`config.mk`:
```
export PLATFORM = ihp-sg13g2
export DESIGN_NAME = move_exec
export DESIGN_NICKNAME = d
export VERILOG_FILES = /design/src/rtl/move_exec.sv
export SDC_FILE = /design/constraint.sdc
export NUM_CORES = 1
export LEC_CHECK = 0
export ABC_AREA = 1
export BUFFER_PORTS_ARGS = -buffer_cell sg13g2_buf_2
export CELL_PAD_IN_SITES_DETAIL_PLACEMENT = 1
export CELL_PAD_IN_SITES_GLOBAL_PLACEMENT = 1
export CORE_MARGIN = 35
export CORE_UTILIZATION = 40
export CTS_CLUSTER_SIZE = 6
export DETAILED_ROUTE_END_ITERATION = 16
export MAX_ROUTING_LAYER = Metal4
export PLACE_DENSITY = 0.92
export SLEW_MARGIN = 20
export SYNTH_ARGS = -nofsm -noshare
export SYNTH_HDL_FRONTEND = slang
export SYNTH_SLANG_ARGS = --single-unit
```
`constraint.sdc`:
```
create_clock -name clk -period 3.1 [get_ports clk]
set_input_delay 0 -clock clk [delete_from_list [all_inputs] [get_ports clk]]
set_output_delay 0 -clock clk [all_outputs]
set_load 0.005 [all_outputs]
```
`src/rtl/move_exec.sv`:
```
// rtl/move_exec.sv - move sequencer driving the per-square piece register write bus
// Accepts one (from, to) request, writes the piece to its destination, then clears the source.
module move_exec #(
   parameter int SQUARES = 64,
   parameter int PW      = 10,
   parameter int IW      = 6
) (
   input  logic                  clk,
   input  logic                  rst,
   input  logic                  req_valid,
   output logic                  req_ready,
   input  logic [IW-1:0]         req_from,
   input  logic [IW-1:0]         req_to,
   input  logic [SQUARES*PW-1:0] board,
   output logic [SQUARES-1:0]    sq_en,
   output logic [PW-1:0]         sq_data,
   output logic                  done,
   output logic                  err,
   output logic [PW-1:0]         captured
);

   typedef enum logic [2:0] {IDLE, FETCH, WRITE, CLEAR, FIN} state_t;

   localparam logic [SQUARES-1:0] ONE = {{(SQUARES-1){1'b0}}, 1'b1};

   state_t        state;
   logic [IW-1:0] from_r;
   logic [IW-1:0] to_r;
   logic [PW-1:0] cap_r;
   logic          err_r;

   logic          idx_bad;
   logic [PW-1:0] piece_rd;
   logic [PW-1:0] cap_rd;

   // Out-of-range indices only exist when SQUARES is not a power of two.
   always_comb begin
      idx_bad  = (int'(from_r) >= SQUARES) || (int'(to_r) >= SQUARES);
      piece_rd = '0;
      cap_rd   = '0;
      if (!idx_bad) begin
         piece_rd = board[from_r*PW +: PW];
         cap_rd   = board[to_r*PW +: PW];
      end
   end

   always_ff @(posedge clk or negedge rst) begin
      if (!rst) begin
         state     <= IDLE;
         req_ready <= 1'b1;
         sq_en     <= '0;
         sq_data   <= '0;
         done      <= 1'b0;
         err       <= 1'b0;
         captured  <= '0;
         from_r    <= '0;
         to_r      <= '0;
         cap_r     <= '0;
         err_r     <= 1'b0;
      end else begin
         sq_en    <= '0;
         sq_data  <= '0;
         done     <= 1'b0;
         err      <= 1'b0;
         captured <= '0;
         case (state)
            IDLE: begin
               if (req_valid && req_ready) begin
                  from_r    <= req_from;
                  to_r      <= req_to;
                  req_ready <= 1'b0;
                  state     <= FETCH;
               end
            end
            FETCH: begin
               if (idx_bad || from_r == to_r || piece_rd == '0) begin
                  err_r    <= 1'b1;
                  cap_r    <= '0;
                  done     <= 1'b1;
                  err      <= 1'b1;
                  captured <= '0;
                  state    <= FIN;
               end else begin
                  // sq_data holds the fetched piece for the whole WRITE cycle.
                  err_r   <= 1'b0;
                  cap_r   <= cap_rd;
                  sq_en   <= ONE << to_r;
                  sq_data <= piece_rd;
                  state   <= WRITE;
               end
            end
            WRITE: begin
               sq_en <= ONE << from_r;
               state <= CLEAR;
            end
            CLEAR: begin
               done     <= 1'b1;
               err      <= err_r;
               captured <= cap_r;
               state    <= FIN;
            end
            FIN: begin
               req_ready <= 1'b1;
               state     <= IDLE;
            end
            default: begin
               req_ready <= 1'b1;
               state     <= IDLE;
            end
         endcase
      end
   end

endmodule

```
== Word level (Yosys, flattened, before mapping) ==
Cells that the tools add are included.
Storage, ports and cells
  input bits: 655
  register bits: 113
  output and inout port bits: 87
Cells by class
  reductions and logical operators: 7
  multipliers: 2
  equality and inequality tests: 5
  multiplexer cells: 14
  shift operators: 4
  bitwise logic cells: 1
Operators by type and width (count)
  640-bit by 11-bit indexed part select with 10-bit output: 2
  64-bit one-hot mux with 2 select lines: 1
  1-bit by 6-bit left shift with 64-bit output (first input constant): 2
  64-bit 2-to-1 mux: 1
  10-bit 2-to-1 mux: 4
  6-bit by 3-bit multiplier with 9-bit output (second input constant): 2
  3-bit one-hot mux with 4 select lines: 1
  10-bit logical NOT: 1
  3-bit by 2-bit equality test with 1-bit output (second input constant): 2
  6-bit equality test: 1
  3-bit 2-to-1 mux: 2
  1-bit one-hot mux with 2 select lines: 3
  2-bit AND reduction: 2
  3-bit by 1-bit equality test with 1-bit output (second input constant): 1
  3-bit logical NOT: 1
  3-bit OR reduction: 1
  1-bit 2-to-1 mux: 2
  2-bit inequality test (second input constant): 1
  1-bit logical AND: 1
  1-bit logical OR: 1
  1-bit inverter: 1

== Logic depth before layout (Yosys ltp) ==
Gate-level depths: netlist (run 1).
  word-level depth: 6
  mapped depth: 22

== Worst setup path after synthesis (run 1) ==
OpenSTA, ideal clock, no wires.
  path kind: register -> register
  start: register from_r[0]
  end: register sq_en[13]
  cell stages (with the launch flop): 22
  data required time: 2.980 ns
  arrival: 1.528 ns
  period minus slack after synthesis: 1.648 ns
  library setup time: 0.120 ns
  slack: 1.452 ns
  cells stage by stage: dfrbpq_1 > buf_8 > buf_16 > nor2_2 > buf_16 > buf_16 > buf_16 > nand2_1 > nand4_1 > o21ai_1 > nand3_1 > nand2_1 > nand2_2 > nand2_2 > nand2_2 > nor2_2 > nand2_2 > buf_8 > buf_16 > buf_8 > nand4_1 > nand2_1
On the way
  longest elaborated chain between the ends: 6
  elaborated cells on any way between the ends: 8
RTL lines
  start, declared: RTL line 27  | logic [IW-1:0] from_r;
  start signal, assigned: RTL line 69  | from_r <= req_from;
  6-bit by 3-bit multiplier with 9-bit output: RTL line 42  | piece_rd = board[from_r*PW +: PW];
  640-bit by 11-bit indexed part select with 10-bit output: RTL line 42
  10-bit logical NOT: RTL line 76  | if (idx_bad || from_r == to_r || piece_rd == '0) begin
  1-bit logical OR: RTL line 76
  64-bit 2-to-1 mux: RTL line 76
  64-bit one-hot mux with 2 select lines (*): RTL line 66  | case (state)
  end signal, assigned: RTL line 87  | sq_en <= ONE << to_r;
  end signal, assigned: RTL line 93  | sq_en <= ONE << from_r;
  end, declared: RTL line 15  | output logic [SQUARES-1:0] sq_en,
Every way passes the cells marked *; elsewhere a longest branch is shown, timed or not.
A chain may end at the register's enable or synchronous reset.

== Worst setup path after layout (run 1) ==
  start: register from_r[1]
  end: register sq_en[10]
The elaborated chain is that of the path after synthesis.

==> results of run 1 <==
-- area by class of cell --
| type | instances | area, um^2 | area share |
|---|---|---|---|
| multi-input combinational | 2145 | 19300 | 0.521 |
| timing repair buffer | 1201 | 10300 | 0.278 |
| sequential | 113 | 5540 | 0.149 |
| clock buffer | 49 | 1500 | 0.0405 |
| inverter | 59 | 359 | 0.00968 |
| clock inverter | 15 | 81.6 | 0.00220 |
| antenna | 2 | 10.9 | 0.000293 |
-- power groups by stage --
| stage | clock [mW] | combinational (mW) | sequential [mW] |
|---|---|---|---|
| 2_1_floorplan | 0 | 6.40 | 2.41 |
| 3_3_place_gp | 0 | 8.71 | 2.52 |
| 3_5_place_dp | 0 | 9.06 | 2.52 |
| 4_1_cts | 2.19 | 9.12 | 2.51 |
| 5_1_grt | 2.29 | 10.1 | 2.53 |
| 6_report | 2.19 | 9.64 | 2.52 |
-- registers in the layout (all words and copies together), names as in the netlist, 3 cells and up --
| register | cells |
|---|---|
| sq_en | 64 |
| cap_r | 10 |
| captured | 10 |
| sq_data | 10 |
| from_r | 6 |
| to_r | 6 |
| state | 3 |
-- layer usage --
metal / track usage / up-vias
Metal5: - / -
Metal3: 0.328 / 3121
Metal4: 0.0286 / 0
Metal2: 0.419 / 13062
Metal1: - / 11364
-- cell families after synthesis --
family | count (synthesis)
xor+xnor | 2
simple gates | 1528
flops | 113
buf+inv | 356
compound gates | 615
-- synthesized netlist by cell type, types with 50 or more instances --
master    count  area (um^2)
nor2b_1     134         1220
buf_2        99          898
inv_1        54          294
nand4_1     144         1570
nor3_1       91          826
a21oi_1     220         2000
nor2_1      127          922
a22oi_1     320         3470
nand2_1     597         4330
buf_1        95          689
nand3_1     328         2980
dfrbpq_1    113         5540
o21ai_1      50          454
buf_8        52         1230
-- timing repair --
item	4_1_cts	5_1_grt
setup endpoints to repair	0	0
endpoints found under the hold margin	16	0
setup buffers	0	0
hold buffers	14	0
-- how the worst max path moves through the flow --
stage | startpoint | end | slack [ns]
after floorplan | from_r[0] | sq_en[13] | 1.45
after global placement | from_r[1] | sq_en[10] | 0.50
after detailed placement | from_r[1] | sq_en[10] | 0.32
after CTS | from_r[1] | sq_en[10] | 0.30
after global routing | from_r[1] | sq_en[10] | 0.08
final | from_r[1] | sq_en[10] | 0.16
-- through the flow --
step / power, mW / instance area, um^2
after floorplan: 8.82 / 29400
after global placement: 11.2 / 35300
after detailed placement: 11.6 / 35300
after CTS: 13.8 / 37100
final: 14.4 / 37100
after global routing: 14.9 / 37100
-- cells in the final DEF (no fill, tap or decap), drive strengths merged --
cell type    instances
and2                 7
dfrbpq             113
nand3              328
nand4              144
inv                 74
a221oi              15
and3                 6
nor2b              141
nand2b               6
a21o                 6
buf               1236
and4                 1
a22oi              320
nand2              617
antennanp            2
xor2                 2
o21ai               50
nor3                91
dlygate4sd3         14
nand3b               5
nor2               139
nor4                43
a21oi              224
-- critical path: cells and delay by family (launching register included) --
family | cells | cell delay, ns
flip-flops | 1 | 0.24
buffers and inverters | 8 | 1.31
AND/OR/NAND/NOR | 12 | 1.14
AO/OA/AOI/OAI | 1 | 0.13
==> impl_metrics.toml, run 1 <==
[status]
status = "complete, but fails checks"
violations = "fanout limit"

[power]
pwr-share-comb = 0.672
leakage_nw = 1910
clockPowerShare = 0.153
swShare = 0.524
vdd_drop_max_uv = 25600
p_int_mw = 6.84
power_frac_seq = 0.176
p_per_area_mw_per_mm2 = 387
p_switching_mw = 7.51

[route]
drc_errors = 0
drtAntennaViolNets = 0
wirelength_metal2_um = 70100
dr_wl_metal3_um = 86000
firstDrtPassIters = 7
routedWlPerCell_um = 50.4
via_count = 27547
drt_iter0_markers = 4019
top_layer = "Metal4"
via_per_inst = 7.69
wl_metal4_um = 24400
routed_wl_um = 180000

[clock_tree]
path_clk_slew_ns = 0.03
cts_resized = 0
clk_path_buf_depth = 3
cts_tree = "done"
cts_root_buffer = "buf_8"
h-tree-depth = 5
cts_sinks = 113
numCtsBuffers = 49
clk_latency_ns = 0.38

[timing]
drv_fanout = 1
hold_viol = 0
relSlewSlack = 0.752
period_share = 0.949
setup_viol = 0
final.setup.tns_ns = 0
rsz0062_at_grt = "no"
period_needed_ns = 2.94
worst_pin_slew_ns = 0.621
drv_slew = 0
worst_slack_ns = 0.157
skew_ns = 0.0222
hold_slack_ns = 0.190
max_freq_ghz = 0.340

[die]
die_area_mm2 = 0.116
die_w_um = 341
fp-row-count = 70
core_area_mm2 = 0.0716
tap_cells = 0
ios = 742
start_util = 0.410
die_h_um = 341

[logic_synthesis]
syn_nets = 3269
ys_ff_latch = 113
synth_comb_area_leader = "simple AND/OR/NAND/NOR gates"
netlist_area_mm2 = 0.0294
synth_simple_gate_area_frac = 0.443
syn_inst = 2614
synthMuxAreaShare = 0
synth-compound-area-share = 0.213
seq_area_frac_synth = 0.188
synth_warnings = 1
avgSynthCellArea_um2 = 11.2
synth_xor_area_frac = 0.000988
synth_cell_type_count = 32
synth_ff_type = "dfrbpq_1"

[min_path]
min-delay-start = "board[555]"
hold_depth = 9
hp-class = "in -> reg"
whs_endpoint = "sq_data[5]"

[critical_path]
max_stage_delay_ns = 0.24
crit_required_ns = 3.34
crit_top_cell = "buf_1"
cpMaxStageDelayCell = "dfrbpq_1"
critPathCaptureType = "flop"
critPathArrivalTime_ns = 3.18
rr_worst_depth = 21
r2r_end = "sq_en[10]"
worst_setup_path_start_kind = "flop"
crit_chain = "buf_1 -> inv_4 -> nor2_2 -> buf_8 -> buf_1 -> buf_1 -> a22oi_1 -> nand2_1 -> nand3_1 -> nand3_1 -> nand3_1 -> nand2_2 -> nor2_2 -> nand2_2 -> nor2b_2 -> nand2_2 -> buf_1 -> buf_2 -> buf_1 -> nand4_1 -> nand2_1"
r2r_slack_ns = 0.16
worstSetupPathType = "reg -> reg"
cp_max_fo = 8
worstReg2RegStart = "from_r[1]"

[layout]
nFillCells = 5892
nets = 4224
final_util = 0.518
drive_above_1_share = 0.243
fin_cells = 3584
area_delta_synth_final_pct = 26.3

[placed_design]
dp.cells = 3504
place_congestion = 0.891
dp_slack_ns = 0.321
hpwl_um = 155000
io_buffers = 741

[job]
cap_violations = 0

[grt]
overflow = 0
grt_pass1_vias = 26170
grt_pass1_wl_um = 245000
antenna_found_initial = 2
grt_max_degree = 17
grt.total_usage = 0.264
No activity file was read; power rests on OpenSTA's default activity.
==> run 2: changes to the inputs <==
--- a/config.mk
+++ b/config.mk
@@ -14,7 +14,7 @@
 export CTS_CLUSTER_SIZE = 6
 export DETAILED_ROUTE_END_ITERATION = 16
 export MAX_ROUTING_LAYER = Metal4
-export PLACE_DENSITY = 0.92
+export PLACE_DENSITY_LB_ADDON = 0.1
 export SLEW_MARGIN = 20
 export SYNTH_ARGS = -nofsm -noshare
 export SYNTH_HDL_FRONTEND = slang
==> run 2 against run 1 <==
Effect of this change: register-to-register slack improved by 0.02 ns; largest cell class unchanged; clock power about the same; the run still ends with fanout limit unresolved; global-route usage decreased by 0.89 points; clock skew decreased by 0.012 ns; non-clock buffer count unchanged; worst hold slack got worse by 0.0067 ns; setup slack improved by 0.024 ns; fmax increased by 0.84%; core utilization about the same; flip-flop and latch count unchanged.
==> impl_metrics.toml, run 2 (synthesized netlist as in run 1, its figures left out) <==
[layout]
nFillCells = 5819
mostFrequentLayoutCells = "buf_2, nand2_1, buf_1"
drive_above_1_share = 0.244
largest_reg_flops = 64
finalInstanceArea_mm2 = 0.0371
num_antenna_cells = 0
final_common_cell = "buf_2"
final_util = 0.518
fin_cells = 3582
nets = 4224
regMostFlops = "sq_en"
area_delta_synth_final_pct = 26.3

[placed_design]
place_congestion = 0.854
dp_slack_ns = 0.279
placed_cell_area_mm2 = 0.0353
hpwl_um = 149000
dp.cells = 3501
io_buffers = 741

[die]
tap_cells = 0
ios = 742
die_area_mm2 = 0.116
die_w_um = 341
core_area_mm2 = 0.0716
start_util = 0.410
die_h_um = 341
fp-row-count = 70

[timing]
max_freq_ghz = 0.343
rsz0062_at_grt = "no"
drv_fanout = 1
worst_pin_slew_ns = 0.649
period_needed_ns = 2.92
relSlewSlack = 0.741
skew_ns = 0.0106
drv_slew = 0
worst_slack_ns = 0.182
hold_slack_ns = 0.183
period_share = 0.941
setup_viol = 0
final.setup.tns_ns = 0
hold_viol = 0

[route]
via_count = 26418
drt_iter0_markers = 2603
routed_wl_um = 174000
drtAntennaViolNets = 0
routedWlPerCell_um = 48.5
firstDrtPassIters = 5
drc_errors = 0
via_per_inst = 7.38

[min_path]
hp-class = "in -> reg"
hold_depth = 9
min-delay-start = "board[415]"

[clock_tree]
numCtsBuffers = 49
clk_path_buf_depth = 3
h-tree-depth = 5
path_clk_slew_ns = 0.02
cts_root_buffer = "buf_8"
cts_tree = "done"
cts_sinks = 113
clk_latency_ns = 0.37

[power]
vdd_drop_max_uv = 10200
p_per_area_mw_per_mm2 = 384
finalPower_mw = 14.3
leakage_nw = 1940

[status]
violations = "fanout limit"
status = "complete, but fails checks"

[grt]
grt_pass1_vias = 25945
grt.total_usage = 0.255
grt_pass1_wl_um = 237000
overflow = 0
antenna_found_initial = 0
grt_max_degree = 17

[critical_path]
crit_required_ns = 3.34
critPathCaptureType = "flop"
crit_chain = "nor2_2 -> buf_2 -> buf_2 -> buf_1 -> a22oi_1 -> nand2_1 -> nand3_1 -> nand3_1 -> nand3_1 -> nand2_2 -> nor2_1 -> nor2b_2 -> nand2_2 -> buf_1 -> buf_1 -> nand4_1 -> nand2_1"
cp-startpoint = "from_r[1]"
worstReg2RegStart = "from_r[1]"
path_depth = 17
cp_max_fo = 8
critPathBufInv = 5
worstSetupPathType = "reg -> reg"
rr_worst_depth = 17
max_stage_delay_ns = 0.37
path_delay_family = "simple AND/OR/NAND/NOR gates"
critPathArrivalTime_ns = 3.16
cpMaxStageDelayCell = "nor2_2"
worst_setup_path_start_kind = "flop"

[job]
cap_violations = 0
-- run 2: cell count changes in the layout (fill, tap and decap cells not counted), sizes merged --
cell and delta:
antennanp -2
-- run 2: worst register-to-register path, stage by stage, from the launching register on --
cell	delay [ns]
dfrbpq_1	0.32
nor2_2	0.37
buf_2	0.28
buf_2	0.20
buf_1	0.21
a22oi_1	0.12
nand2_1	0.07
nand3_1	0.11
nand3_1	0.07
nand3_1	0.10
nand2_2	0.07
nor2_1	0.06
nor2b_2	0.09
nand2_2	0.10
buf_1	0.18
buf_1	0.20
nand4_1	0.16
nand2_1	0.08
-- run 2: where the power goes --
group	internal [mW]	total [mW]	switching, mW
clock	1.54	2.19	0.649
combinational	2.95	9.54	6.58
sequential	2.35	2.52	0.173
total	6.84	14.3	7.41
-- run 2: layout make-up --
| type | instances | area (um^2) | share of cell area |
|---|---|---|---|
| repair buffers | 1201 | 10300 | 0.278 |
| clock inverters | 15 | 81.6 | 0.00220 |
| flip-flops and latches | 113 | 5540 | 0.149 |
| multi-input cells | 2145 | 19300 | 0.521 |
| clock buffers | 49 | 1500 | 0.0405 |
| inverters | 59 | 359 | 0.00968 |
-- run 2: final timing paths --
check / to / slack [ns]
max in group asynchronous: to_r[5] / 2.01
worst min-delay path: sq_data[5] / 0.18
worst max-delay path: sq_en[21] / 0.18
worst min register to register: captured[6] / 0.27
min in group asynchronous: sq_en[48] / 0.26
worst max register to register: sq_en[21] / 0.18
-- run 2: layer usage --
metal	vias up	GRT usage	wire, um
Metal4	0	0.0143	16700
Metal5	-	-	0
Metal3	2098	0.317	82800
Metal2	12964	0.418	74200
Metal1	11356	-	-
-- run 2: timing repair --
item                                    in CTS  in global routing
setup buffers                                0                  3
gates resized for setup                      0                  1
endpoints found under the setup margin       0                  2
endpoints found under the hold margin       17                  0
hold buffers                                14                  0
==> run 3: changes to the inputs <==
--- a/config.mk
+++ b/config.mk
@@ -11,6 +11,7 @@
 export CELL_PAD_IN_SITES_GLOBAL_PLACEMENT = 1
 export CORE_MARGIN = 35
 export CORE_UTILIZATION = 40
+export CTS_BUF_LIST = sg13g2_buf_16
 export CTS_CLUSTER_SIZE = 6
 export DETAILED_ROUTE_END_ITERATION = 16
 export MAX_ROUTING_LAYER = Metal4
==> run 3 against run 2 <==
Effect of this change: the run still ends with fanout limit unresolved; final cell count about the same; cell area increased by 1.9%; first-iteration DRC count increased by 2.1%.
==> impl_metrics.toml, run 3 (synthesized netlist as in run 1, its figures left out) <==
[min_path]
hold_depth = 9
min-delay-start = "board[475]"
hp-class = "in -> reg"

[timing]
rsz0062_at_grt = "no"
setup_viol = 0
max_freq_ghz = 0.338
drv_slew = 0
hold_viol = 0
final.setup.tns_ns = 0
worst_pin_slew_ns = 0.647
drv_fanout = 1
relSlewSlack = 0.742
period_needed_ns = 2.96
hold_slack_ns = 0.270
skew_ns = 0.00952
period_share = 0.955

[clock_tree]
cts_setup_buffers = 0
cts_sinks = 113
cts_tree = "done"
path_clk_slew_ns = 0.02
clk_latency_ns = 0.29
clk_path_buf_depth = 3
cts_root_buffer = "buf_16"
numCtsBuffers = 49
h-tree-depth = 5

[die]
fp-row-count = 70
die_area_mm2 = 0.116
tap_cells = 0
core_area_mm2 = 0.0716
die_h_um = 341
die_w_um = 341
start_util = 0.410
ios = 742

[critical_path]
worstSetupPathType = "reg -> reg"
max_stage_delay_ns = 0.36
cp_max_fo = 8
worstReg2RegStart = "from_r[1]"
crit_chain = "buf_1 -> nand2_2 -> buf_8 -> buf_2 -> nor2b_1 -> nor2_1 -> nand3_1 -> nand3_1 -> nand3_1 -> nand3_1 -> nand2_2 -> nor2_2 -> nand2_2 -> nor2b_2 -> nand2_2 -> buf_1 -> buf_1 -> nand4_1 -> nand2_1"
endpoint = "sq_en[49]"
path_depth = 19
critPathCaptureType = "flop"
cp-startpoint = "from_r[1]"
r2r_end = "sq_en[49]"
crit_required_ns = 3.27
path_delay_family = "simple AND/OR/NAND/NOR gates"
r2r_slack_ns = 0.14
cpMaxStageDelayCell = "dfrbpq_1"
rr_worst_depth = 19
critPathArrivalTime_ns = 3.13
worst_setup_path_start_kind = "flop"
critPathBufInv = 5

[route]
routedWlPerCell_um = 48.9
drtAntennaViolNets = 0
drc_errors = 0
via_per_inst = 7.43
via_count = 26593
routed_wl_um = 175000
firstDrtPassIters = 5
drt_iter0_markers = 2658

[grt]
antenna_found_initial = 0
overflow = 0
grt_max_degree = 17
grt_pass1_wl_um = 239000
grt.total_usage = 0.256
grt_pass1_vias = 26009

[placed_design]
dp.cells = 3501
place_congestion = 0.854
placed_cell_area_mm2 = 0.0353
hpwl_um = 149000
io_buffers = 741

[layout]
nFillCells = 5768
fin_cells = 3579
area_delta_synth_final_pct = 28.6
drive_above_1_share = 0.244
finalInstanceArea_mm2 = 0.0378
num_antenna_cells = 0
mostFrequentLayoutCells = "buf_2, nand2_1, buf_1"
final_common_cell = "buf_2"
nets = 4221
regMostFlops = "sq_en"
largest_reg_flops = 64

[status]
status = "complete, but fails checks"
violations = "fanout limit"

[power]
p_per_area_mw_per_mm2 = 402
vdd_drop_max_uv = 8380
leakage_nw = 1920

[job]
cap_violations = 0
run 3: final cells by class:
type	count	area (um^2)	area share
Inverter	59	359	0.00950
Multi-Input combinational cell	2145	19300	0.511
Clock inverter	15	81.6	0.00216
Sequential cell	113	5540	0.146
Timing Repair Buffer	1198	10300	0.272
Clock buffer	49	2220	0.0588
run 3: per-layer routing:
layer | wire [um] | vias to the layer above | global-route usage
Metal1 | - | 11356 | -
Metal2 | 74800 | 13092 | 0.421
Metal3 | 83200 | 2145 | 0.318
Metal4 | 16800 | 0 | 0.0157
Metal5 | 0 | - | -
run 3: metrics by stage:
step           power, mW   util  setup WS (ns)
2_1_floorplan       8.82      -           1.45
5_1_grt             15.9  0.528        0.00546
3_3_place_gp        11.4  0.492          0.302
4_1_cts             14.8  0.528          0.248
3_5_place_dp        11.6  0.492          0.279
6_report            15.2  0.528          0.140
run 3: worst min path at each step:
stage / slack, ns / to
3_3_place_gp: 0.21 / state[0]
4_1_cts: 0.25 / sq_data[5]
5_1_grt: 0.28 / from_r[1]
2_1_floorplan: 0.1 / cap_r[0]
3_5_place_dp: 0.21 / from_r[2]
6_report: 0.27 / sq_data[5]
run 3: worst min-delay path, stage by stage:
cell	delay [ns]
buf_2	0.06
nand2_1	0.04
nand3_1	0.09
nand3_1	0.06
nand3_1	0.07
nand2_1	0.04
nand2_1	0.06
nand2_2	0.06
nor2_2	0.03
run 3: report_power, final:
part	total, mW	internal [mW]	switching (mW)
Clock	3.10	2.30	0.801
Combinational	9.57	2.95	6.62
Sequential	2.53	2.35	0.176
Total	15.2	7.60	7.60
run 3: repair_timing:
item	CTS	global route
setup endpoints to repair	0	1
hold buffers	14	0
hold endpoints to repair	16	0
gates resized for setup	0	1
